The PDK used here is ASAP7 with modified .lib files: the timing, capacitance and power values were changed, while the .lef, .gds and wire RC files are unchanged. All results below are for the modified .lib, and differ from what the original PDK gives.

## src/rtl/mgr_wu_cntl_pkg.sv

```systemverilog
// Shared encodings for the work-unit manager: instruction delineators,
// manager FSM states and the instruction counter width.
package mgr_wu_cntl_pkg;

    localparam int CNT_W = 16;

    typedef enum logic [1:0] {
        ICNTL_MOM     = 2'b00,
        ICNTL_SOM     = 2'b01,
        ICNTL_EOM     = 2'b10,
        ICNTL_SOM_EOM = 2'b11
    } icntl_e;

    typedef enum logic [2:0] {
        ST_IDLE  = 3'd0,
        ST_SYNC  = 3'd1,
        ST_LOAD  = 3'd2,
        ST_RUN   = 3'd3,
        ST_DRAIN = 3'd4,
        ST_DONE  = 3'd5
    } mgr_state_e;

    function automatic logic [CNT_W-1:0] sat_inc(input logic [CNT_W-1:0] value);
        return (value == {CNT_W{1'b1}}) ? value : value + CNT_W'(1);
    endfunction

endpackage

```

## src/rtl/mgr_wu_cntl_if.sv

```systemverilog
// Bundle of system, fetch, memory and decode signals seen by the WU manager.
// The manager connects through master; the surrounding system through slave.
interface mgr_wu_cntl_if #(
    parameter int ADDR_W = 10
);
    import mgr_wu_cntl_pkg::*;

    logic              sys__mgr__ready;
    logic              sys__mgr__thisSynchronized;
    logic              sys__mgr__complete;
    logic              mgr__sys__allSynchronized;
    logic              mcntl__wuf__enable;
    logic [ADDR_W-1:0] mcntl__wuf__start_addr;
    logic              wuf__wum__read;
    logic              wum__wud__valid;
    logic [1:0]        wum__wud__icntl;
    logic              wud__mcntl__ready;
    logic              xxx__wuf__stall;
    logic [CNT_W-1:0]  mcntl__sys__instr_count;
    logic              mcntl__sys__error;

    modport master (
        input  sys__mgr__ready,
        input  sys__mgr__thisSynchronized,
        input  sys__mgr__complete,
        output mgr__sys__allSynchronized,
        output mcntl__wuf__enable,
        output mcntl__wuf__start_addr,
        input  wuf__wum__read,
        input  wum__wud__valid,
        input  wum__wud__icntl,
        input  wud__mcntl__ready,
        output xxx__wuf__stall,
        output mcntl__sys__instr_count,
        output mcntl__sys__error
    );

    modport slave (
        output sys__mgr__ready,
        output sys__mgr__thisSynchronized,
        output sys__mgr__complete,
        input  mgr__sys__allSynchronized,
        input  mcntl__wuf__enable,
        input  mcntl__wuf__start_addr,
        output wuf__wum__read,
        output wum__wud__valid,
        output wum__wud__icntl,
        output wud__mcntl__ready,
        input  xxx__wuf__stall,
        input  mcntl__sys__instr_count,
        input  mcntl__sys__error
    );

endinterface

```

## src/rtl/mgr_credit_cntr.sv

```systemverilog
// Outstanding-read credit counter. Saturates at CREDITS and 0; err flags an
// attempted overflow or underflow in the current cycle.
module mgr_credit_cntr #(
    parameter int CREDITS = 4
) (
    input  logic       clk,
    input  logic       rst,
    input  logic       inc,
    input  logic       dec,
    input  logic       clear,
    output logic [3:0] count,
    output logic       full,
    output logic       empty,
    output logic       err
);

    localparam logic [3:0] MAX_CREDIT = 4'(CREDITS);

    logic [3:0] count_reg;

    always_ff @(posedge clk or posedge rst) begin
        if (rst) begin
            count_reg <= 4'd0;
        end else if (clear) begin
            count_reg <= 4'd0;
        end else if (inc && !dec && !full) begin
            count_reg <= count_reg + 4'd1;
        end else if (dec && !inc && !empty) begin
            count_reg <= count_reg - 4'd1;
        end
    end

    assign count = count_reg;
    assign full  = (count_reg == MAX_CREDIT);
    assign empty = (count_reg == 4'd0);
    // A same-cycle inc/dec pair cancels out and can never be an error.
    assign err   = (inc && !dec && full) || (dec && !inc && empty);

endmodule

```

## src/rtl/mgr_wu_cntl.sv

```systemverilog
// Work-unit manager: sequences sync/load/run/drain with the system, gates
// fetch on read credits and counts completed instructions.
module mgr_wu_cntl
    import mgr_wu_cntl_pkg::*;
#(
    parameter int                ADDR_W     = 10,
    parameter logic [ADDR_W-1:0] START_ADDR = '0,
    parameter int                CREDITS    = 4
) (
    input  logic             clk,
    input  logic             reset_poweron,
    mgr_wu_cntl_if.master    bus
);

    mgr_state_e        state_reg;
    logic              all_sync_reg;
    logic              enable_reg;
    logic [ADDR_W-1:0] start_addr_reg;
    logic [CNT_W-1:0]  instr_count_reg;
    logic              error_reg;

    logic [3:0]        credit_count;
    logic              credit_full;
    logic              credit_empty;
    logic              credit_err;
    logic              credit_clear;
    logic              instr_done;
    icntl_e            icntl;

    // Dropping ready outside IDLE abandons the work unit, so outstanding credits are forgotten.
    assign credit_clear = (state_reg != ST_IDLE) && !bus.sys__mgr__ready;

    assign icntl      = icntl_e'(bus.wum__wud__icntl);
    assign instr_done = bus.wum__wud__valid
                        && ((icntl == ICNTL_EOM) || (icntl == ICNTL_SOM_EOM))
                        && ((state_reg == ST_RUN) || (state_reg == ST_DRAIN));

    mgr_credit_cntr #(
        .CREDITS (CREDITS)
    ) u_credit (
        .clk   (clk),
        .rst   (reset_poweron),
        .inc   (bus.wuf__wum__read),
        .dec   (bus.wum__wud__valid),
        .clear (credit_clear),
        .count (credit_count),
        .full  (credit_full),
        .empty (credit_empty),
        .err   (credit_err)
    );

    always_ff @(posedge clk or posedge reset_poweron) begin
        if (reset_poweron) begin
            state_reg       <= ST_IDLE;
            all_sync_reg    <= 1'b0;
            enable_reg      <= 1'b0;
            start_addr_reg  <= '0;
            instr_count_reg <= '0;
            error_reg       <= 1'b0;
        end else begin
            if (credit_err) begin
                error_reg <= 1'b1;
            end
            if (instr_done) begin
                instr_count_reg <= sat_inc(instr_count_reg);
            end

            if (credit_clear) begin
                state_reg    <= ST_IDLE;
                all_sync_reg <= 1'b0;
                enable_reg   <= 1'b0;
            end else begin
                case (state_reg)
                    ST_IDLE: begin
                        if (bus.sys__mgr__ready) begin
                            state_reg       <= ST_SYNC;
                            instr_count_reg <= '0;
                        end
                    end
                    ST_SYNC: begin
                        if (bus.sys__mgr__thisSynchronized) begin
                            state_reg      <= ST_LOAD;
                            all_sync_reg   <= 1'b1;
                            start_addr_reg <= START_ADDR;
                        end
                    end
                    ST_LOAD: begin
                        state_reg  <= ST_RUN;
                        enable_reg <= 1'b1;
                    end
                    ST_RUN: begin
                        if (bus.sys__mgr__complete) begin
                            state_reg  <= ST_DRAIN;
                            enable_reg <= 1'b0;
                        end
                    end
                    ST_DRAIN: begin
                        if (credit_empty) begin
                            state_reg <= ST_DONE;
                        end
                    end
                    ST_DONE: begin
                        state_reg <= ST_DONE;
                    end
                    default: begin
                        state_reg    <= ST_IDLE;
                        all_sync_reg <= 1'b0;
                        enable_reg   <= 1'b0;
                    end
                endcase
            end
        end
    end

    assign bus.mgr__sys__allSynchronized = all_sync_reg;
    assign bus.mcntl__wuf__enable        = enable_reg;
    assign bus.mcntl__wuf__start_addr    = start_addr_reg;
    assign bus.mcntl__sys__instr_count   = instr_count_reg;
    assign bus.mcntl__sys__error         = error_reg;
    // Reset forces state_reg to IDLE asynchronously, so stall is high throughout reset.
    assign bus.xxx__wuf__stall           = credit_full || !bus.wud__mcntl__ready
                                           || (state_reg != ST_RUN);

endmodule

```

## src/flat_wrapper.sv

```systemverilog
// flat-port wrapper written by rule: the top's interface ports become plain ports
module mgr_wu_cntl_flat import mgr_wu_cntl_pkg::*;
#(
    parameter int                ADDR_W     = 10,
    parameter logic [ADDR_W-1:0] START_ADDR = '0,
    parameter int                CREDITS    = 4
)
  (clk, reset_poweron, bus_sys__mgr__ready, bus_sys__mgr__thisSynchronized, bus_sys__mgr__complete, bus_mgr__sys__allSynchronized, bus_mcntl__wuf__enable, bus_mcntl__wuf__start_addr, bus_wuf__wum__read, bus_wum__wud__valid, bus_wum__wud__icntl, bus_wud__mcntl__ready, bus_xxx__wuf__stall, bus_mcntl__sys__instr_count, bus_mcntl__sys__error);
  mgr_wu_cntl_if #(.ADDR_W(ADDR_W)) bus_i ();
  input  logic clk;
  input  logic reset_poweron;
  input wire logic [$bits(bus_i.sys__mgr__ready)-1:0] bus_sys__mgr__ready;
  input wire logic [$bits(bus_i.sys__mgr__thisSynchronized)-1:0] bus_sys__mgr__thisSynchronized;
  input wire logic [$bits(bus_i.sys__mgr__complete)-1:0] bus_sys__mgr__complete;
  output wire logic [$bits(bus_i.mgr__sys__allSynchronized)-1:0] bus_mgr__sys__allSynchronized;
  output wire logic [$bits(bus_i.mcntl__wuf__enable)-1:0] bus_mcntl__wuf__enable;
  output wire logic [$bits(bus_i.mcntl__wuf__start_addr)-1:0] bus_mcntl__wuf__start_addr;
  input wire logic [$bits(bus_i.wuf__wum__read)-1:0] bus_wuf__wum__read;
  input wire logic [$bits(bus_i.wum__wud__valid)-1:0] bus_wum__wud__valid;
  input wire logic [$bits(bus_i.wum__wud__icntl)-1:0] bus_wum__wud__icntl;
  input wire logic [$bits(bus_i.wud__mcntl__ready)-1:0] bus_wud__mcntl__ready;
  output wire logic [$bits(bus_i.xxx__wuf__stall)-1:0] bus_xxx__wuf__stall;
  output wire logic [$bits(bus_i.mcntl__sys__instr_count)-1:0] bus_mcntl__sys__instr_count;
  output wire logic [$bits(bus_i.mcntl__sys__error)-1:0] bus_mcntl__sys__error;
  assign bus_i.sys__mgr__ready = bus_sys__mgr__ready;
  assign bus_i.sys__mgr__thisSynchronized = bus_sys__mgr__thisSynchronized;
  assign bus_i.sys__mgr__complete = bus_sys__mgr__complete;
  assign bus_mgr__sys__allSynchronized = bus_i.mgr__sys__allSynchronized;
  assign bus_mcntl__wuf__enable = bus_i.mcntl__wuf__enable;
  assign bus_mcntl__wuf__start_addr = bus_i.mcntl__wuf__start_addr;
  assign bus_i.wuf__wum__read = bus_wuf__wum__read;
  assign bus_i.wum__wud__valid = bus_wum__wud__valid;
  assign bus_i.wum__wud__icntl = bus_wum__wud__icntl;
  assign bus_i.wud__mcntl__ready = bus_wud__mcntl__ready;
  assign bus_xxx__wuf__stall = bus_i.xxx__wuf__stall;
  assign bus_mcntl__sys__instr_count = bus_i.mcntl__sys__instr_count;
  assign bus_mcntl__sys__error = bus_i.mcntl__sys__error;
  mgr_wu_cntl #(.ADDR_W(ADDR_W), .START_ADDR(START_ADDR), .CREDITS(CREDITS)) u_core (.clk(clk), .reset_poweron(reset_poweron), .bus(bus_i));
endmodule
```

## config.mk

```make
export PLATFORM = asap7
export DESIGN_NAME = mgr_wu_cntl_flat
export DESIGN_NICKNAME = d
export VERILOG_FILES = /design/src/rtl/mgr_wu_cntl_pkg.sv /design/src/rtl/mgr_wu_cntl_if.sv /design/src/rtl/mgr_credit_cntr.sv /design/src/rtl/mgr_wu_cntl.sv /design/src/flat_wrapper.sv
export SDC_FILE = /design/constraint.sdc
export NUM_CORES = 1
export LEC_CHECK = 0
export ABC_AREA = 1
export BC_NLDM_LIB_FILES = /design/modified/asap7sc7p5t_AO_RVT_FF_nldm_211120.lib /design/modified/asap7sc7p5t_INVBUF_RVT_FF_nldm_220122.lib /design/modified/asap7sc7p5t_OA_RVT_FF_nldm_211120.lib /design/modified/asap7sc7p5t_SIMPLE_RVT_FF_nldm_211120.lib /design/modified/asap7sc7p5t_SEQ_RVT_FF_nldm_220123.lib
export BUFFER_PORTS_ARGS = -buffer_cell BUFx3_ASAP7_75t_R
export CAP_MARGIN = 40
export CORE_MARGIN = 1
export CORE_UTILIZATION = 30
export CORNER = BC
export CTS_BUF_LIST = BUFx8_ASAP7_75t_R
export DETAILED_ROUTE_END_ITERATION = 12
export GPL_TIMING_DRIVEN = 0
export HOLD_SLACK_MARGIN = 6.0
export PLACE_DENSITY = 0.62
export SLEW_MARGIN = 20
export SYNTH_ARGS = -nofsm -noshare
export SYNTH_HDL_FRONTEND = slang
export SYNTH_SLANG_ARGS = --single-unit
```

## constraint.sdc

```tcl
# times in ps, capacitances in fF
create_clock -name clk -period 341 [get_ports clk]
set_input_delay 85.25 -clock clk [delete_from_list [all_inputs] [get_ports clk]]
set_output_delay 85.25 -clock clk [all_outputs]
set_load 10 [all_outputs]
```

## asap7_excerpts/config.mk

```make
# Some lines of asap7/config.mk
# The design's config.mk overrides what is set with ?=.
export DONT_USE_CELLS          = *x1p*_ASAP7* *xp*_ASAP7*
export DONT_USE_CELLS          += SDF* ICG*
export IO_PLACER_H             ?= M4
export IO_PLACER_V             ?= M5
export MIN_ROUTING_LAYER       ?= M2
export MIN_CLK_ROUTING_LAYER   ?= M4
export MAX_ROUTING_LAYER       ?= M7
```

## asap7_excerpts/tech.lef

```lef
# Some lines of asap7/lef/asap7_tech_1x_201209.lef
LAYER M1
  TYPE ROUTING ;
  DIRECTION VERTICAL ;
  PITCH 0.036 ;
  WIDTH 0.018 ;
END M1
LAYER M2
  TYPE ROUTING ;
  DIRECTION HORIZONTAL ;
  WIDTH 0.018 ;
  PITCH 0.045 0.036 ;
END M2
LAYER M3
  TYPE ROUTING ;
  DIRECTION VERTICAL ;
  PITCH 0.036 ;
  WIDTH 0.018 ;
END M3
LAYER M4
  TYPE ROUTING ;
  DIRECTION HORIZONTAL ;
  PITCH 0.048 ;
  WIDTH 0.024 ;
END M4
LAYER M5
  TYPE ROUTING ;
  DIRECTION VERTICAL ;
  PITCH 0.048 ;
  WIDTH 0.024 ;
END M5
LAYER M6
  TYPE ROUTING ;
  DIRECTION HORIZONTAL ;
  PITCH 0.064 ;
  WIDTH 0.032 ;
END M6
LAYER M7
  TYPE ROUTING ;
  DIRECTION VERTICAL ;
  PITCH 0.064 ;
  WIDTH 0.032 ;
  TYPE ROUTING ;
  DIRECTION VERTICAL ;
END M7
# Some lines of asap7/lef/asap7sc7p5t_28_R_1x_220121a.lef
SITE asap7sc7p5t
  CLASS CORE ;
  SIZE 0.054 BY 0.270 ;
END asap7sc7p5t
```

## asap7_excerpts/setRC.tcl

```tcl
# Some lines of asap7/setRC.tcl
# kohm/um and fF/um, for estimates until the routed wires are extracted.
set_layer_rc -layer M2 -resistance 4.62311E-02 -capacitance 1.84542E-01
set_layer_rc -layer M3 -resistance 3.63251E-02 -capacitance 1.53955E-01
set_layer_rc -layer M4 -resistance 2.03083E-02 -capacitance 1.89434E-01
set_layer_rc -layer M5 -resistance 1.93005E-02 -capacitance 1.71593E-01
set_layer_rc -layer M6 -resistance 1.18619E-02 -capacitance 1.76146E-01
set_layer_rc -layer M7 -resistance 1.25311E-02 -capacitance 1.47030E-01
set_wire_rc -signal -resistance 3.23151E-02 -capacitance 1.73323E-01
set_wire_rc -clock -resistance 5.13971E-02 -capacitance 1.44549E-01
```

## asap7_excerpts/modified/cells.lib

```liberty
/* Modified .lib (not the original ASAP7 values) */
/* An excerpt, not the whole library; the values are the modified ones that the flow read. Cells:
   for some kinds of gate, the type with the most total area after synthesis (run 1). Some cells of
   the worst setup path after layout (run 1) are included. Delay tables are given for some arcs of
   that path, cut to the rows and columns near its slews and loads. The other tables are samples,
   cut to their first index points. Units and nominal conditions, the same in each file, are given
   once. Everything else is left out. */
/* /design/modified/asap7sc7p5t_AO_RVT_FF_nldm_211120.lib (modified) */
library (asap7sc7p5t_AO_RVT_FF_nldm_211120) {
  delay_model : table_lookup;
  capacitive_load_unit (1,ff);
  leakage_power_unit : "1pW";
  time_unit : "1ps";
  voltage_unit : "1V";
  input_threshold_pct_fall : 50;
  input_threshold_pct_rise : 50;
  nom_voltage : 0.77;
  output_threshold_pct_fall : 50;
  output_threshold_pct_rise : 50;
  slew_lower_threshold_pct_fall : 10;
  slew_lower_threshold_pct_rise : 10;
  slew_upper_threshold_pct_fall : 90;
  slew_upper_threshold_pct_rise : 90;
  lu_table_template (delay_template_7x7_x1) {
    variable_1 : input_net_transition;
    variable_2 : total_output_net_capacitance;
  }
  cell (AOI21x1_ASAP7_75t_R) {
    area : 0.11664;
    leakage_power () {
      value : 113.918;
    }
    pin (Y) {
      direction : output;
      function : "(!A1 * !B) + (!A2 * !B)";
      max_capacitance : 23.04;
      timing () {
        related_pin : "A1";
        timing_sense : negative_unate;
        timing_type : combinational;
        cell_rise (delay_template_7x7_x1) {
          index_1 ("5, 10, 20");
          index_2 ("0.36, 0.72, 1.44");
          values ( \
            "9.01189, 10.5766, 13.5579", \
            "10.4316, 12.1711, 15.204", \
            "12.374, 14.3769, 17.9528" \
          );
        }
      }
    }
    pin (A1) {
      direction : input;
      capacitance : 1.14061;
    }
    pin (A2) {
      direction : input;
      capacitance : 1.00259;
    }
    pin (B) {
      direction : input;
      capacitance : 1.14229;
    }
  }
}
/* /design/modified/asap7sc7p5t_INVBUF_RVT_FF_nldm_220122.lib (modified) */
library (asap7sc7p5t_INVBUF_RVT_FF_nldm_211120) {
  lu_table_template (delay_template_7x7_x1) {
    variable_1 : input_net_transition;
    variable_2 : total_output_net_capacitance;
  }
  power_lut_template (power_template_7x7_x1) {
    variable_1 : input_transition_time;
    variable_2 : total_output_net_capacitance;
  }
  cell (BUFx2_ASAP7_75t_R) {
    area : 0.0729;
    leakage_power () {
      value : 66.1037;
    }
    pin (Y) {
      direction : output;
      function : "A";
      max_capacitance : 92.16;
    }
    pin (A) {
      direction : input;
      capacitance : 0.473174;
    }
  }
  cell (BUFx6f_ASAP7_75t_R) {
    area : 0.1458;
    pin (Y) {
      direction : output;
      function : "A";
      max_capacitance : 184.32;
      timing () {
        related_pin : "A";
        timing_sense : positive_unate;
        timing_type : combinational;
        cell_fall (delay_template_7x7_x1) {
          index_1 ("20, 40, 80");
          index_2 ("5.76, 11.52");
          values ( \
            "25.3186, 29.113", \
            "31.626, 35.5964", \
            "40.5066, 44.7766" \
          );
        }
      }
    }
    pin (A) {
      direction : input;
      capacitance : 1.09319;
    }
  }
  cell (INVx1_ASAP7_75t_R) {
    area : 0.04374;
    leakage_power () {
      value : 30.0069;
    }
    pin (Y) {
      direction : output;
      function : "!A";
      max_capacitance : 46.08;
      timing () {
        related_pin : "A";
        timing_sense : negative_unate;
        timing_type : combinational;
        cell_fall (delay_template_7x7_x1) {
          index_1 ("20, 40");
          index_2 ("1.44, 2.88");
          values ( \
            "10.0586, 14.2153", \
            "12.8865, 18.5074" \
          );
        }
      }
      internal_power () {
        related_pin : "A";
        rise_power (power_template_7x7_x1) {
          index_1 ("5, 10");
          index_2 ("0.72, 1.44, 2.88");
          values ( \
            "0.195142, 0.200979, 0.205768", \
            "0.187889, 0.191401, 0.194956" \
          );
        }
      }
    }
    pin (A) {
      direction : input;
      capacitance : 0.663205;
    }
  }
}
/* /design/modified/asap7sc7p5t_OA_RVT_FF_nldm_211120.lib (modified) */
library (asap7sc7p5t_OA_RVT_FF_nldm_211120) {
  lu_table_template (delay_template_7x7_x1) {
    variable_1 : input_net_transition;
    variable_2 : total_output_net_capacitance;
  }
  power_lut_template (power_template_7x7_x1) {
    variable_1 : input_transition_time;
    variable_2 : total_output_net_capacitance;
  }
  cell (OAI21x1_ASAP7_75t_R) {
    area : 0.11664;
    leakage_power () {
      value : 65.9337;
    }
    pin (Y) {
      direction : output;
      function : "(!A1 * !A2) + (!B)";
      max_capacitance : 46.08;
      timing () {
        related_pin : "A1";
        timing_sense : negative_unate;
        timing_type : combinational;
        cell_rise (delay_template_7x7_x1) {
          index_1 ("5, 10");
          index_2 ("0.72, 1.44");
          values ( \
            "8.46275, 10.5894", \
            "10.1338, 12.2271" \
          );
        }
      }
      internal_power () {
        related_pin : "B";
        when : "(!A1 * A2)";
        rise_power (power_template_7x7_x1) {
          index_1 ("5, 10");
          index_2 ("0.72, 1.44");
          values ( \
            "0.529031, 0.53926", \
            "0.516775, 0.522948" \
          );
        }
      }
    }
    pin (A1) {
      direction : input;
      capacitance : 1.44988;
    }
    pin (A2) {
      direction : input;
      capacitance : 1.26234;
    }
    pin (B) {
      direction : input;
      capacitance : 1.6133;
    }
  }
}
/* /design/modified/asap7sc7p5t_SIMPLE_RVT_FF_nldm_211120.lib (modified) */
library (asap7sc7p5t_SIMPLE_RVT_FF_nldm_250407) {
  lu_table_template (delay_template_7x7) {
    variable_1 : input_net_transition;
    variable_2 : total_output_net_capacitance;
  }
  cell (AND2x2_ASAP7_75t_R) {
    area : 0.08748;
    cell_leakage_power : 79.5089;
    leakage_power () {
      value : 79.5089;
    }
    pin (Y) {
      direction : output;
      function : "(A * B)";
      max_capacitance : 92.16;
      timing () {
        related_pin : "A";
        timing_sense : positive_unate;
        timing_type : combinational;
        cell_rise (delay_template_7x7) {
          index_1 ("5, 10");
          index_2 ("1.44, 2.88");
          values ( \
            "15.9792, 18.7153", \
            "17.0457, 19.7792" \
          );
        }
      }
    }
    pin (A) {
      direction : input;
      capacitance : 0.542906;
    }
    pin (B) {
      direction : input;
      capacitance : 0.553931;
    }
  }
  cell (MAJx2_ASAP7_75t_R) {
    area : 0.13122;
    cell_leakage_power : 199.898;
    leakage_power () {
      value : 199.898;
    }
    pin (Y) {
      direction : output;
      function : "(A * B) + (A * C) + (B * C)";
      max_capacitance : 92.16;
      timing () {
        related_pin : "A";
        timing_sense : positive_unate;
        timing_type : combinational;
        cell_rise (delay_template_7x7) {
          index_1 ("5, 10");
          index_2 ("1.44, 2.88");
          values ( \
            "18.2529, 21.0769", \
            "19.8393, 22.6589" \
          );
        }
      }
    }
    pin (A) {
      direction : input;
      capacitance : 0.792107;
    }
    pin (B) {
      direction : input;
      capacitance : 1.50084;
    }
    pin (C) {
      direction : input;
      capacitance : 1.29247;
    }
  }
  cell (NAND2x1_ASAP7_75t_R) {
    area : 0.08748;
    cell_leakage_power : 59.8787;
    leakage_power () {
      value : 59.8787;
    }
    pin (Y) {
      direction : output;
      function : "(!A) + (!B)";
      max_capacitance : 46.08;
      timing () {
        related_pin : "B";
        timing_sense : negative_unate;
        timing_type : combinational;
        cell_rise (delay_template_7x7) {
          index_1 ("20, 40");
          index_2 ("1.44, 2.88, 5.76");
          values ( \
            "20.4156, 27.451, 39.7793", \
            "27.0141, 36.2503, 50.6995" \
          );
        }
      }
    }
    pin (A) {
      direction : input;
      capacitance : 1.29478;
    }
    pin (B) {
      direction : input;
      capacitance : 1.29666;
    }
  }
  cell (NOR2x1_ASAP7_75t_R) {
    area : 0.08748;
    cell_leakage_power : 63.7633;
    leakage_power () {
      value : 63.7633;
    }
    pin (Y) {
      direction : output;
      function : "(!A * !B)";
      max_capacitance : 46.08;
      timing () {
        related_pin : "B";
        timing_sense : negative_unate;
        timing_type : combinational;
        cell_fall (delay_template_7x7) {
          index_1 ("20, 40");
          index_2 ("0.72, 1.44");
          values ( \
            "14.3608, 18.6252", \
            "18.1194, 23.6625" \
          );
        }
      }
    }
    pin (A) {
      direction : input;
      capacitance : 1.06765;
    }
    pin (B) {
      direction : input;
      capacitance : 1.08211;
    }
  }
  cell (OR4x2_ASAP7_75t_R) {
    area : 0.11664;
    cell_leakage_power : 134.502;
    leakage_power () {
      value : 134.502;
    }
    pin (Y) {
      direction : output;
      function : "(A) + (B) + (C) + (D)";
      max_capacitance : 92.16;
    }
    pin (A) {
      direction : input;
      capacitance : 0.571549;
    }
    pin (B) {
      direction : input;
      capacitance : 0.534154;
    }
    pin (C) {
      direction : input;
      capacitance : 0.532164;
    }
    pin (D) {
      direction : input;
      capacitance : 0.547852;
    }
  }
  cell (OR5x1_ASAP7_75t_R) {
    area : 0.11664;
    pin (Y) {
      direction : output;
      function : "(A) + (B) + (C) + (D) + (E)";
      max_capacitance : 46.08;
      timing () {
        related_pin : "B";
        timing_sense : positive_unate;
        timing_type : combinational;
        cell_fall (delay_template_7x7) {
          index_1 ("20, 40");
          index_2 ("0.72, 1.44");
          values ( \
            "50.8717, 56.1389", \
            "57.5997, 62.9391" \
          );
        }
      }
    }
    pin (A) {
      direction : input;
      capacitance : 0.493586;
    }
    pin (B) {
      direction : input;
      capacitance : 0.454556;
    }
    pin (C) {
      direction : input;
      capacitance : 0.452812;
    }
    pin (D) {
      direction : input;
      capacitance : 0.453166;
    }
    pin (E) {
      direction : input;
      capacitance : 0.488635;
    }
  }
  cell (TIEHIx1_ASAP7_75t_R) {
    area : 0.04374;
    cell_leakage_power : 0.700525;
    leakage_power () {
      value : 0.700525;
    }
    pin (H) {
      direction : output;
      function : "1";
    }
  }
  cell (XOR2x2_ASAP7_75t_R) {
    area : 0.16038;
    cell_leakage_power : 241.312;
    leakage_power () {
      value : 241.312;
    }
    pin (Y) {
      direction : output;
      function : "(A * !B) + (!A * B)";
      max_capacitance : 92.16;
      timing () {
        related_pin : "A";
        timing_sense : non_unate;
        timing_type : combinational;
        cell_rise (delay_template_7x7) {
          index_1 ("5, 10");
          index_2 ("1.44, 2.88");
          values ( \
            "33.7981, 37.5807", \
            "35.945, 39.7336" \
          );
        }
      }
    }
    pin (A) {
      direction : input;
      capacitance : 1.2647;
    }
    pin (B) {
      direction : input;
      capacitance : 1.37381;
    }
  }
}
/* /design/modified/asap7sc7p5t_SEQ_RVT_FF_nldm_220123.lib (modified) */
library (asap7sc7p5t_SEQ_RVT_FF_nldm_220123) {
  lu_table_template (delay_template_7x7) {
    variable_1 : input_net_transition;
    variable_2 : total_output_net_capacitance;
  }
  power_lut_template (passive_power_template_7x1) {
    variable_1 : input_transition_time;
  }
  cell (DFFASRHQNx1_ASAP7_75t_R) {
    area : 0.37908;
    leakage_power () {
      value : 245.966;
    }
    pin (QN) {
      direction : output;
      function : "IQN";
      max_capacitance : 46.08;
      timing () {
        related_pin : "CLK";
        timing_sense : non_unate;
        timing_type : rising_edge;
        cell_rise (delay_template_7x7) {
          index_1 ("10, 20, 40");
          index_2 ("0.72, 1.44, 2.88, 5.76");
          values ( \
            "66.1495, 72.2417, 82.2734, 98.9162", \
            "70.8069, 76.8998, 86.9307, 103.579", \
            "77.5846, 83.6537, 93.6874, 110.334" \
          );
        }
      }
    }
    pin (CLK) {
      direction : input;
      capacitance : 0.427679;
      internal_power () {
        when : "(!D * !RESETN * !SETN * !QN)";
        rise_power (passive_power_template_7x1) {
          index_1 ("5, 10, 20");
          values ( \
            "0.551925, 0.543939, 0.536204" \
          );
        }
      }
    }
    pin (D) {
      direction : input;
      capacitance : 0.529915;
    }
    pin (RESETN) {
      direction : input;
      capacitance : 0.682473;
    }
    pin (SETN) {
      direction : input;
      capacitance : 0.989791;
    }
    ff (IQN,IQNN) {
      clear : "!SETN";
      clocked_on : "CLK";
      next_state : "!D";
      preset : "!RESETN";
    }
  }
}
```

Results with the modified .lib:
# == Use of the excerpt's cells after synthesis (run 1) ==
# synth_cell_usage
cell_type,n,area_um2
DFFASRHQNx1,26,9.856
OAI21x1,29,3.383
INVx1,62,2.712
AND2x2,28,2.449
NOR2x1,15,1.312
AOI21x1,8,0.933
BUFx2,11,0.802
NAND2x1,7,0.612
XOR2x2,3,0.481
BUFx6f,1,0.146
MAJx2,1,0.131
OR4x2,1,0.117
OR5x1,1,0.117
TIEHIx1,1,0.044
types not in the excerpt (16),49,4.957
all cells,243,28.052

# == Worst setup path after layout (run 1), arc by arc ==
# Loads are pin plus wire capacitance. Wire resistance can move a delay away from a plain table lookup.
# layout_path_start
path_kind,register to output
launch_clock_arrival_ps,48.5
# layout_path_arcs
cell_type,pins,edge_in_out,input_wire_delay_ps,input_slew_ps,fanout,load_fF,cell_delay_ps,t_out_ps
DFFASRHQNx1,CLK to QN,rise to rise,0.0,17.9,2,1.95,79.3,127.8
INVx1,A to Y,rise to fall,0.3,37.6,2,2.79,17.6,145.7
NAND2x1,B to Y,fall to rise,0.2,22.3,2,1.81,23.0,168.8
NOR2x1,B to Y,rise to fall,0.2,36.2,2,1.16,20.6,189.6
OR5x1,B to Y,fall to fall,0.1,23.2,1,1.24,55.7,245.4
BUFx6f,A to Y,fall to fall,0.1,24.6,1,10.17,29.3,274.8
# layout_path_end
arrival_ps,275.6
required_ps,255.8
slack_ps,-19.9

Results with the modified .lib:
==> results.yml, run 1 <==
outcome:
  status: "finished with violations"
  violations: "setup timing"
detailed_routing:
  drc: 0
  wire_per_inst_um: 1.319
  postRouteAntennaNets: 0
  vias_per_cell: 5.379
  m2_length_um: 218
  wl_m4_um: 40
  firstDrtPassIters: 3
  totalWireLength_um: 508
  m3_length_um: 235
  vias: 2071
  drt_iter0_drc: 48
floorplanning:
  die_x_um: 11.67
  start_util: 0.3088
  fp.coreArea_um2: 90.83
  rows: 35
  die_h_um: 11.67
  pin_count: 40
  dieArea_um2: 136.2
flow_run:
  maxCapViolations: 0
clock_network:
  clk_path_buf_depth: 2
  cts_tree: "done"
  clock-root-buffer: "BUFx8"
  cts-hold-fix-buffers: 0
  clk-insertion-delay-late_ps: 51
  cts_buffers: 3
  cts_htree_levels: 1
  clock_sinks: 26
  clk_pin_slew_ps: 21
critical_path:
  cp_slowest_cell: "DFFASRHQNx1"
  cp_cell_sequence: "INVx1 > NAND2x1 > NOR2x1 > OR5x1 > BUFx6f"
  crit_type: "reg -> out"
  startpoint_type: "flop"
  cp_top_family: "simple AND/OR/NAND/NOR gates"
  reg2reg_setup_slack_ps: 39
  required_ps: 256
  timing.rr.start: "u_core.u_credit.count[2]"
  worstRegToRegCells: 8
  arrival_ps: 276
  reg2reg_to: "u_core.u_credit.count[2]"
  path_max_fanout: 2
  cp_num_buf_inv: 2
  slowest_delay_ps: 79
  end_kind: "output port"
global_routing:
  grt_pass1_wl_um: 869
  track_usage: 0.04712
  grt_pass1_vias: 2009
  gr-total-overflow: 0
  grtUsagem4: 0.01921
  use_m2: 0.1085
  top_usage_layer: "M2"
  use_m3: 0.09150
  grt_start_max_net_pins: 27
place:
  placed_cells_incl_taps: 375
  dp_slack_ps: 10.15
  hpwl_um: 403.2
  io_buffers: 28
  gp_congestion: 0.5408
power_and_ir_drop:
  vdd_ir_drop_max_v: 0.004121
  p_per_area_mw_per_mm2: 18590
  leakage_nw: 18.63
  p_total_uw: 654.7
yosys:
  synthDistinctLibCells: 30
  ys_ff_latch: 26
  ys_seq_area_frac: 0.3514
  syn-cell-area_um2: 28.05
  synthFlopType: "DFFASRHQNx1"
  syn_inst: 243
  synth_top_area_frac: 0.3514
  syn_avg_cell_area_um2: 0.1154
  synth_top_area_cell: "DFFASRHQNx1"
  synth.most_common_cell: "INVx1"
  synthTopCellsByCount: "62 x INVx1, 29 x OAI21x1, 28 x AND2x2"
  yosys-top-cells-area: "DFFASRHQNx1 35%, OAI21x1 12%, INVx1 9.7%"
  ys_warn_count: 1
  ys_async_sr_fraction: 1.000
layout:
  largest_reg_flops: 16
  n_antenna_cell: 0
  stdcell_count: 385
  synthToLayoutAreaGrowth_pct: 25.52
  layout-drive-gt1-share: 0.3079
  fillerInstances: 502
  num-nets-final: 326
timing:
  timing.fmax_mhz: 2771
  slew_headroom: 0.5601
  fin_crit_ps: 360.9
  worstMarginPinSlew_ps: 140.8
  rsz0062_at_grt: "true"
  fin_hold_ws_ps: 45.67
  finalHoldViolations: 0
  fin_crit_sh: 1.058
  clock_skew_ps: 3.348
  maxSlewViolCount: 0
  setup_slack_ps: -19.87
  setup_tns_ps: -19.87
  finalSetupViolCount: 1
hold_path:
  hold_class: "in -> async"
repair_timing:
| action | 4_1_cts | 5_1_grt |
|---|---|---|
| resized for setup | 2 | 0 |
| setup buffers | 5 | 1 |
| pin swaps | 1 | 1 |
| setup endpoints to repair | 1 | 1 |
area by class of cell:
type	instances	area, um2	area share
clock inverter	1	0.07290	0.002070
tie	36	1.575	0.04472
multi-input combinational	138	14.23	0.4041
clock buffer	3	0.5249	0.01491
timing repair buffer	34	3.033	0.08613
buffer	12	0.9477	0.02692
sequential	26	9.856	0.2799
tap	70	2.041	0.05797
inverter	65	2.931	0.08323
layout by cell type, fill, tap and decap left out, types with 10 or more instances in the layout:
| master | netlist | final |
|---|---|---|
| INVx1 | 62 | 62 |
| BUFx3 | 0 | 33 |
| OAI21x1 | 29 | 29 |
| AND2x2 | 28 | 28 |
| DFFASRHQNx1 | 26 | 26 |
| TIEHIx1 | 1 | 26 |
| AND3x1 | 20 | 20 |
| NOR2x1 | 15 | 15 |
| BUFx2 | 11 | 11 |
| TIELOx1 | 1 | 10 |
worst max path at each step:
stage,start,to,slack (ps),cells after the start
6_report,u_core.u_credit.count[2],bus_xxx__wuf__stall,-20,5
5_1_grt,u_core.u_credit.count[2],bus_xxx__wuf__stall,-28,5
4_1_cts,u_core.u_credit.count[2],bus_xxx__wuf__stall,-22,5
3_5_place_dp,u_core.u_credit.count[2],bus_xxx__wuf__stall,10,5
3_3_place_gp,u_core.u_credit.count[2],bus_xxx__wuf__stall,8,5
2_1_floorplan,u_core.u_credit.count[2],bus_xxx__wuf__stall,9,4
layer usage:
layer  vias up  part of all wire
M5           0             0.026
M1         849                 -
M6           0                 0
M4          18             0.079
M7           -                 0
M2        1130              0.43
M3          74              0.46
power by group:
part	total [mW]	switching [mW]	leakage (nW)	internal, mW
clock network	0.0826	0.0355	0.392	0.0470
registers	0.201	0.0169	3.51	0.185
logic	0.371	0.197	14.7	0.174
cells by family (layout without fill, tap and decap cells):
group | count (synthesis) | count (layout) | synth area share
flip-flops | 26 | 26 | 0.3514
adder cells (fa/ha/maj) | 1 | 1 | 0.004678
other | 2 | 36 | 0.003119
XOR/XNOR | 3 | 3 | 0.01715
buffers and inverters | 77 | 115 | 0.1383
AND/OR/NAND/NOR | 80 | 80 | 0.2677
AO/OA/AOI/OAI | 54 | 54 | 0.2178
worst register-to-register path, stage by stage, from the launching register on:
cell,delay [ps]
DFFASRHQNx1,80
INVx1,21
NAND2x1,19
BUFx3,24
BUFx3,18
OAI21x1,26
XOR2x2,51
XOR2x2,34
OAI22x1,10
through the flow:
step           cell area, um2    util
2_1_floorplan           29.54       -
3_3_place_gp            34.03  0.3746
3_5_place_dp            34.03  0.3746
4_1_cts                 35.12  0.3867
5_1_grt                 35.21  0.3876
6_report                35.21  0.3876
Note: power is estimated with default switching activity, not from simulation.
==> run 2: changes to the inputs <==
Settings changed: CORE_ASPECT_RATIO set to 0.6, HOLD_SLACK_MARGIN 6.0 to 8.0.
Results with the modified .lib:
==> results.yml, run 2 (same netlist as run 1, synthesis figures left out) <==
outcome:
  status: "finished with violations"
  violations: "setup timing"
clock_network:
  cts_htree_levels: 1
  clk-insertion-delay-late_ps: 50
  clk_path_buf_depth: 2
  clock-root-buffer: "BUFx8"
  clk_pin_slew_ps: 19
  cts_buffers: 3
  cts_tree: "done"
  clock_sinks: 26
layout:
  synthToLayoutAreaGrowth_pct: 23.86
  n_antenna_cell: 0
  final_common_cell: "INVx1"
  largest_reg_flops: 16
  stdcell_count: 369
  fillerInstances: 492
  layout-drive-gt1-share: 0.3079
  num-nets-final: 326
  layout.cells.most_common_list: "62 x INVx1, 33 x BUFx3, 29 x OAI21x1"
detailed_routing:
  wire_per_inst_um: 1.474
  drt_iter0_drc: 34
  drc: 0
  vias_per_cell: 5.705
  totalWireLength_um: 544
  postRouteAntennaNets: 0
  vias: 2105
  firstDrtPassIters: 3
power_and_ir_drop:
  power_switching_uw: 252.2
  seqPwrFrac: 0.306
  vdd_ir_drop_max_v: 0.002989
  p_total_uw: 657.8
  p_int_uw: 405.5
  leakage_nw: 18.63
  swShare: 0.3835
  p_per_area_mw_per_mm2: 18930
  p_comb_frac: 0.567
  clockPowerShare: 0.127
global_routing:
  grt_pass1_wl_um: 869
  track_usage: 0.04978
  gr-total-overflow: 0
  grt_start_max_net_pins: 27
  grt_pass1_vias: 1898
place:
  placed_cells_incl_taps: 359
  hpwl_um: 425.1
  io_buffers: 28
  dp_slack_ps: 8.496
  gp_congestion: 0.5088
timing:
  worstMarginPinSlew_ps: 150.1
  rsz0062_at_grt: "true"
  maxSlewViolCount: 0
  fin_hold_ws_ps: 46.92
  setup_tns_ps: -20.07
  fin_crit_ps: 361.1
  finalHoldViolations: 0
  fin_crit_sh: 1.059
  finalSetupViolCount: 1
  setup_slack_ps: -20.07
  slew_headroom: 0.5309
  clock_skew_ps: 2.339
  timing.fmax_mhz: 2770
floorplanning:
  fp.coreArea_um2: 90.54
  die_x_um: 14.48
  rows: 27
  die_h_um: 9.490
  start_util: 0.3098
  pin_count: 40
  dieArea_um2: 137.4
critical_path:
  cp_num_buf_inv: 2
  startpoint_type: "flop"
  path_max_fanout: 2
  cp_slowest_cell: "DFFASRHQNx1"
  arrival_ps: 276
  slowest_delay_ps: 79
  cp_cell_sequence: "INVx1 > NAND2x1 > NOR2x1 > OR5x1 > BUFx6f"
  reg2reg_setup_slack_ps: 35
  crit_type: "reg -> out"
  cp_top_family: "simple AND/OR/NAND/NOR gates"
  required_ps: 256
  end_kind: "output port"
flow_run:
  maxCapViolations: 0
hold_path:
  hold_class: "in -> reg"
==> run 2: cell counts in the layout (fill, tap and decap cells not counted) <==
Identical to the previous run, type by type.
==> run 2: repair_timing <==
action,in CTS,in global routing
pin swaps,1,1
setup buffers,5,1
endpoints found under the setup margin,1,1
hold buffers,0,0
endpoints found under the hold margin,0,0
gates resized for setup,2,0
==> run 2: layer usage <==
layer	vias up	GRT usage	routed length, um
M5	0	0.01130	18
M3	76	0.08331	224
M1	849	-	-
M7	-	0	0
M6	0	0	0
M2	1157	0.1253	265
M4	23	0.02348	36
==> run 2: cell type report <==
| cell class | count | area, um2 | area share |
|---|---|---|---|
| Multi-Input combinational cell | 138 | 14.23 | 0.4096 |
| Sequential cell | 26 | 9.856 | 0.2837 |
| Timing Repair Buffer | 34 | 3.033 | 0.08729 |
| Inverter | 65 | 2.931 | 0.08435 |
| Tap cell | 54 | 1.575 | 0.04532 |
| Tie cell | 36 | 1.575 | 0.04532 |
| Buffer | 12 | 0.9477 | 0.02728 |
| Clock buffer | 3 | 0.5249 | 0.01511 |
| Clock inverter | 1 | 0.07290 | 0.002098 |
==> run 2: path summary, 6_finish.rpt <==
check | from | end | cells past startpoint
worst max-delay path | u_core.u_credit.count[2] | bus_xxx__wuf__stall | 5
worst min register to register | u_core.bus.mcntl__wuf__enable | u_core.bus.mcntl__wuf__enable | 1
worst min-delay path | bus_sys__mgr__thisSynchronized | u_core.bus.mgr__sys__allSynchronized | 3
max in group asynchronous | reset_poweron | u_core.u_credit.count[1] | 2
min in group asynchronous | reset_poweron | u_core.bus.mcntl__sys__error | 2
worst max register to register | u_core.bus.mcntl__sys__instr_count[0] | u_core.bus.mcntl__sys__instr_count[4] | 8
==> run 2: worst register-to-register path, stage delays in order (launching register included) <==
cell	delay, ps
DFFASRHQNx1	90
NOR2x1	40
AND2x2	34
AND2x2	25
INVx1	11
OAI21x1	34
OAI21x1	21
AND2x2	18
AND2x2	15
==> run 2: metrics by stage <==
step	utilization	instance area, um2
4_1_cts	0.3828	34.66
5_1_grt	0.3837	34.74
6_report	0.3837	34.74
2_1_floorplan	-	29.54
3_5_place_dp	0.3707	33.56
3_3_place_gp	0.3707	33.56
==> run 2: power groups by stage <==
stage | clock network, mW | logic (mW) | registers (mW)
6_report | 0.0834 | 0.373 | 0.201
5_1_grt | 0.0892 | 0.387 | 0.202
4_1_cts | 0.0871 | 0.371 | 0.201
3_5_place_dp | 0 | 0.348 | 0.210
3_3_place_gp | 0 | 0.346 | 0.210
2_1_floorplan | 0 | 0.311 | 0.207
==> run 3: changes to the inputs <==
Settings changed: RECOVER_POWER set to 25.
Results with the modified .lib:
==> results.yml, run 3 (same netlist as run 1, synthesis figures left out) <==
outcome:
  status: "finished with violations"
  violations: "setup timing"
timing:
  setup_slack_ps: -20.07
  rsz0062_at_grt: "true"
  finalSetupViolCount: 1
  clock_skew_ps: 2.339
  fin_crit_sh: 1.059
  timing.fmax_mhz: 2770
  fin_crit_ps: 361.1
  maxSlewViolCount: 0
  setup_tns_ps: -20.07
  worstMarginPinSlew_ps: 150.1
  finalHoldViolations: 0
  slew_headroom: 0.5309
flow_run:
  maxCapViolations: 0
critical_path:
  reg2reg_setup_slack_ps: 35
  timing.rr.start: "u_core.bus.mcntl__sys__instr_count[0]"
  arrival_ps: 276
  end_kind: "output port"
  worstRegToRegCells: 8
  reg2reg_to: "u_core.bus.mcntl__sys__instr_count[4]"
  crit_path_end: "bus_xxx__wuf__stall"
  startpoint_type: "flop"
  startpoint: "u_core.u_credit.count[2]"
  crit_type: "reg -> out"
  path_max_fanout: 2
  required_ps: 256
place:
  io_buffers: 28
  gp_congestion: 0.5088
  hpwl_um: 425.1
  dpl_cell_area_um2: 33.56
detailed_routing:
  drt_iter0_drc: 34
  wire_per_inst_um: 1.474
  vias: 2105
  totalWireLength_um: 544
  vias_per_cell: 5.705
  drc: 0
  firstDrtPassIters: 3
  postRouteAntennaNets: 0
power_and_ir_drop:
  p_per_area_mw_per_mm2: 18940
  p_total_uw: 657.7
  vdd_ir_drop_max_v: 0.002989
  leakage_nw: 18.61
layout:
  synthToLayoutAreaGrowth_pct: 23.80
  num-nets-final: 326
  largest_reg_flops: 16
  final_common_cell: "INVx1"
  layout-drive-gt1-share: 0.3079
  layout.cells.most_common_list: "62 x INVx1, 32 x BUFx3, 29 x OAI21x1"
  n_antenna_cell: 0
  design_area_um2: 34.73
hold_path:
  hold_class: "in -> reg"
  hold_path.startpoint: "bus_sys__mgr__thisSynchronized"
clock_network:
  cts-hold-fix-buffers: 0
  cts_htree_levels: 1
  clock_sinks: 26
  clk_path_buf_depth: 2
  cts_buffers: 3
  clk_pin_slew_ps: 19
  clock-root-buffer: "BUFx8"
  cts_tree: "done"
  clk-insertion-delay-late_ps: 50
floorplanning:
  start_util: 0.3098
  die_h_um: 9.490
  rows: 27
  pin_count: 40
  dieArea_um2: 137.4
  fp.coreArea_um2: 90.54
  die_x_um: 14.48
global_routing:
  track_usage: 0.04978
  grt_pass1_wl_um: 869
  gr-total-overflow: 0
  grt_pass1_vias: 1898
  grt_start_max_net_pins: 27
run 3: cell count changes in the layout (fill, tap and decap cells not counted):
| cell | delta |
|---|---|
| BUFx2 | +1 |
| BUFx3 | -1 |
run 3: worst min path at each step:
stage | slack (ps) | depth (start not counted) | to
after floorplan | 61 | 1 | u_core.bus.mcntl__wuf__enable
after global placement | 63 | 1 | u_core.bus.mcntl__wuf__enable
after detailed placement | 64 | 1 | u_core.bus.mcntl__wuf__enable
after CTS | 46 | 3 | u_core.bus.mgr__sys__allSynchronized
after global routing | 46 | 3 | u_core.bus.mgr__sys__allSynchronized
final | 47 | 3 | u_core.bus.mgr__sys__allSynchronized
run 3: cell type report:
| cell class | instances | area [um2] |
|---|---|---|
| sequential | 26 | 9.856 |
| fill | 493 | 55.81 |
| inverter | 65 | 2.931 |
| clock inverter | 1 | 0.07290 |
| buffer | 12 | 0.9477 |
| multi-input combinational | 138 | 14.23 |
| tap | 54 | 1.575 |
| timing repair buffer | 34 | 3.018 |
| tie | 36 | 1.575 |
| clock buffer | 3 | 0.5249 |
run 3: layer usage:
layer  global-route usage  part of all wire  up-vias  routed length, um
M5                0.01130             0.033        0                 18
M7                      0                 0        -                  0
M1                      -                 -      849                  -
M2                 0.1253              0.49     1157                265
M4                0.02348             0.066       23                 36
M3                0.08331              0.41       76                224
M6                      0                 0        0                  0
run 3: stage by stage:
stage | setup slack (ps) | utilization | hold slack, ps | instances
5_1_grt | -32.13 | 0.3836 | 46.05 | 369
6_report | -20.07 | 0.3836 | 46.92 | 369
3_5_place_dp | 8.496 | 0.3707 | 63.98 | 359
3_3_place_gp | 8.347 | 0.3707 | 63.41 | 359
2_1_floorplan | 9.182 | - | 61.47 | 277
4_1_cts | -23.94 | 0.3828 | 45.98 | 368
run 3: worst max-delay path, cell delays in order (launching register included):
cell	delay [ps]
DFFASRHQNx1	79
INVx1	17
NAND2x1	23
NOR2x1	22
OR5x1	56
BUFx6f	29
run 3: what timing repair did:
item | 4_1_cts | 5_1_grt
resized for setup | 2 | 0
pin swaps | 1 | 1
endpoints found under the setup margin | 1 | 1
setup buffers | 5 | 1
run 3: power by group:
part,internal [mW],switching [mW]
registers,0.185,0.0165
clock network,0.0471,0.0364
logic,0.174,0.199
total,0.405,0.252
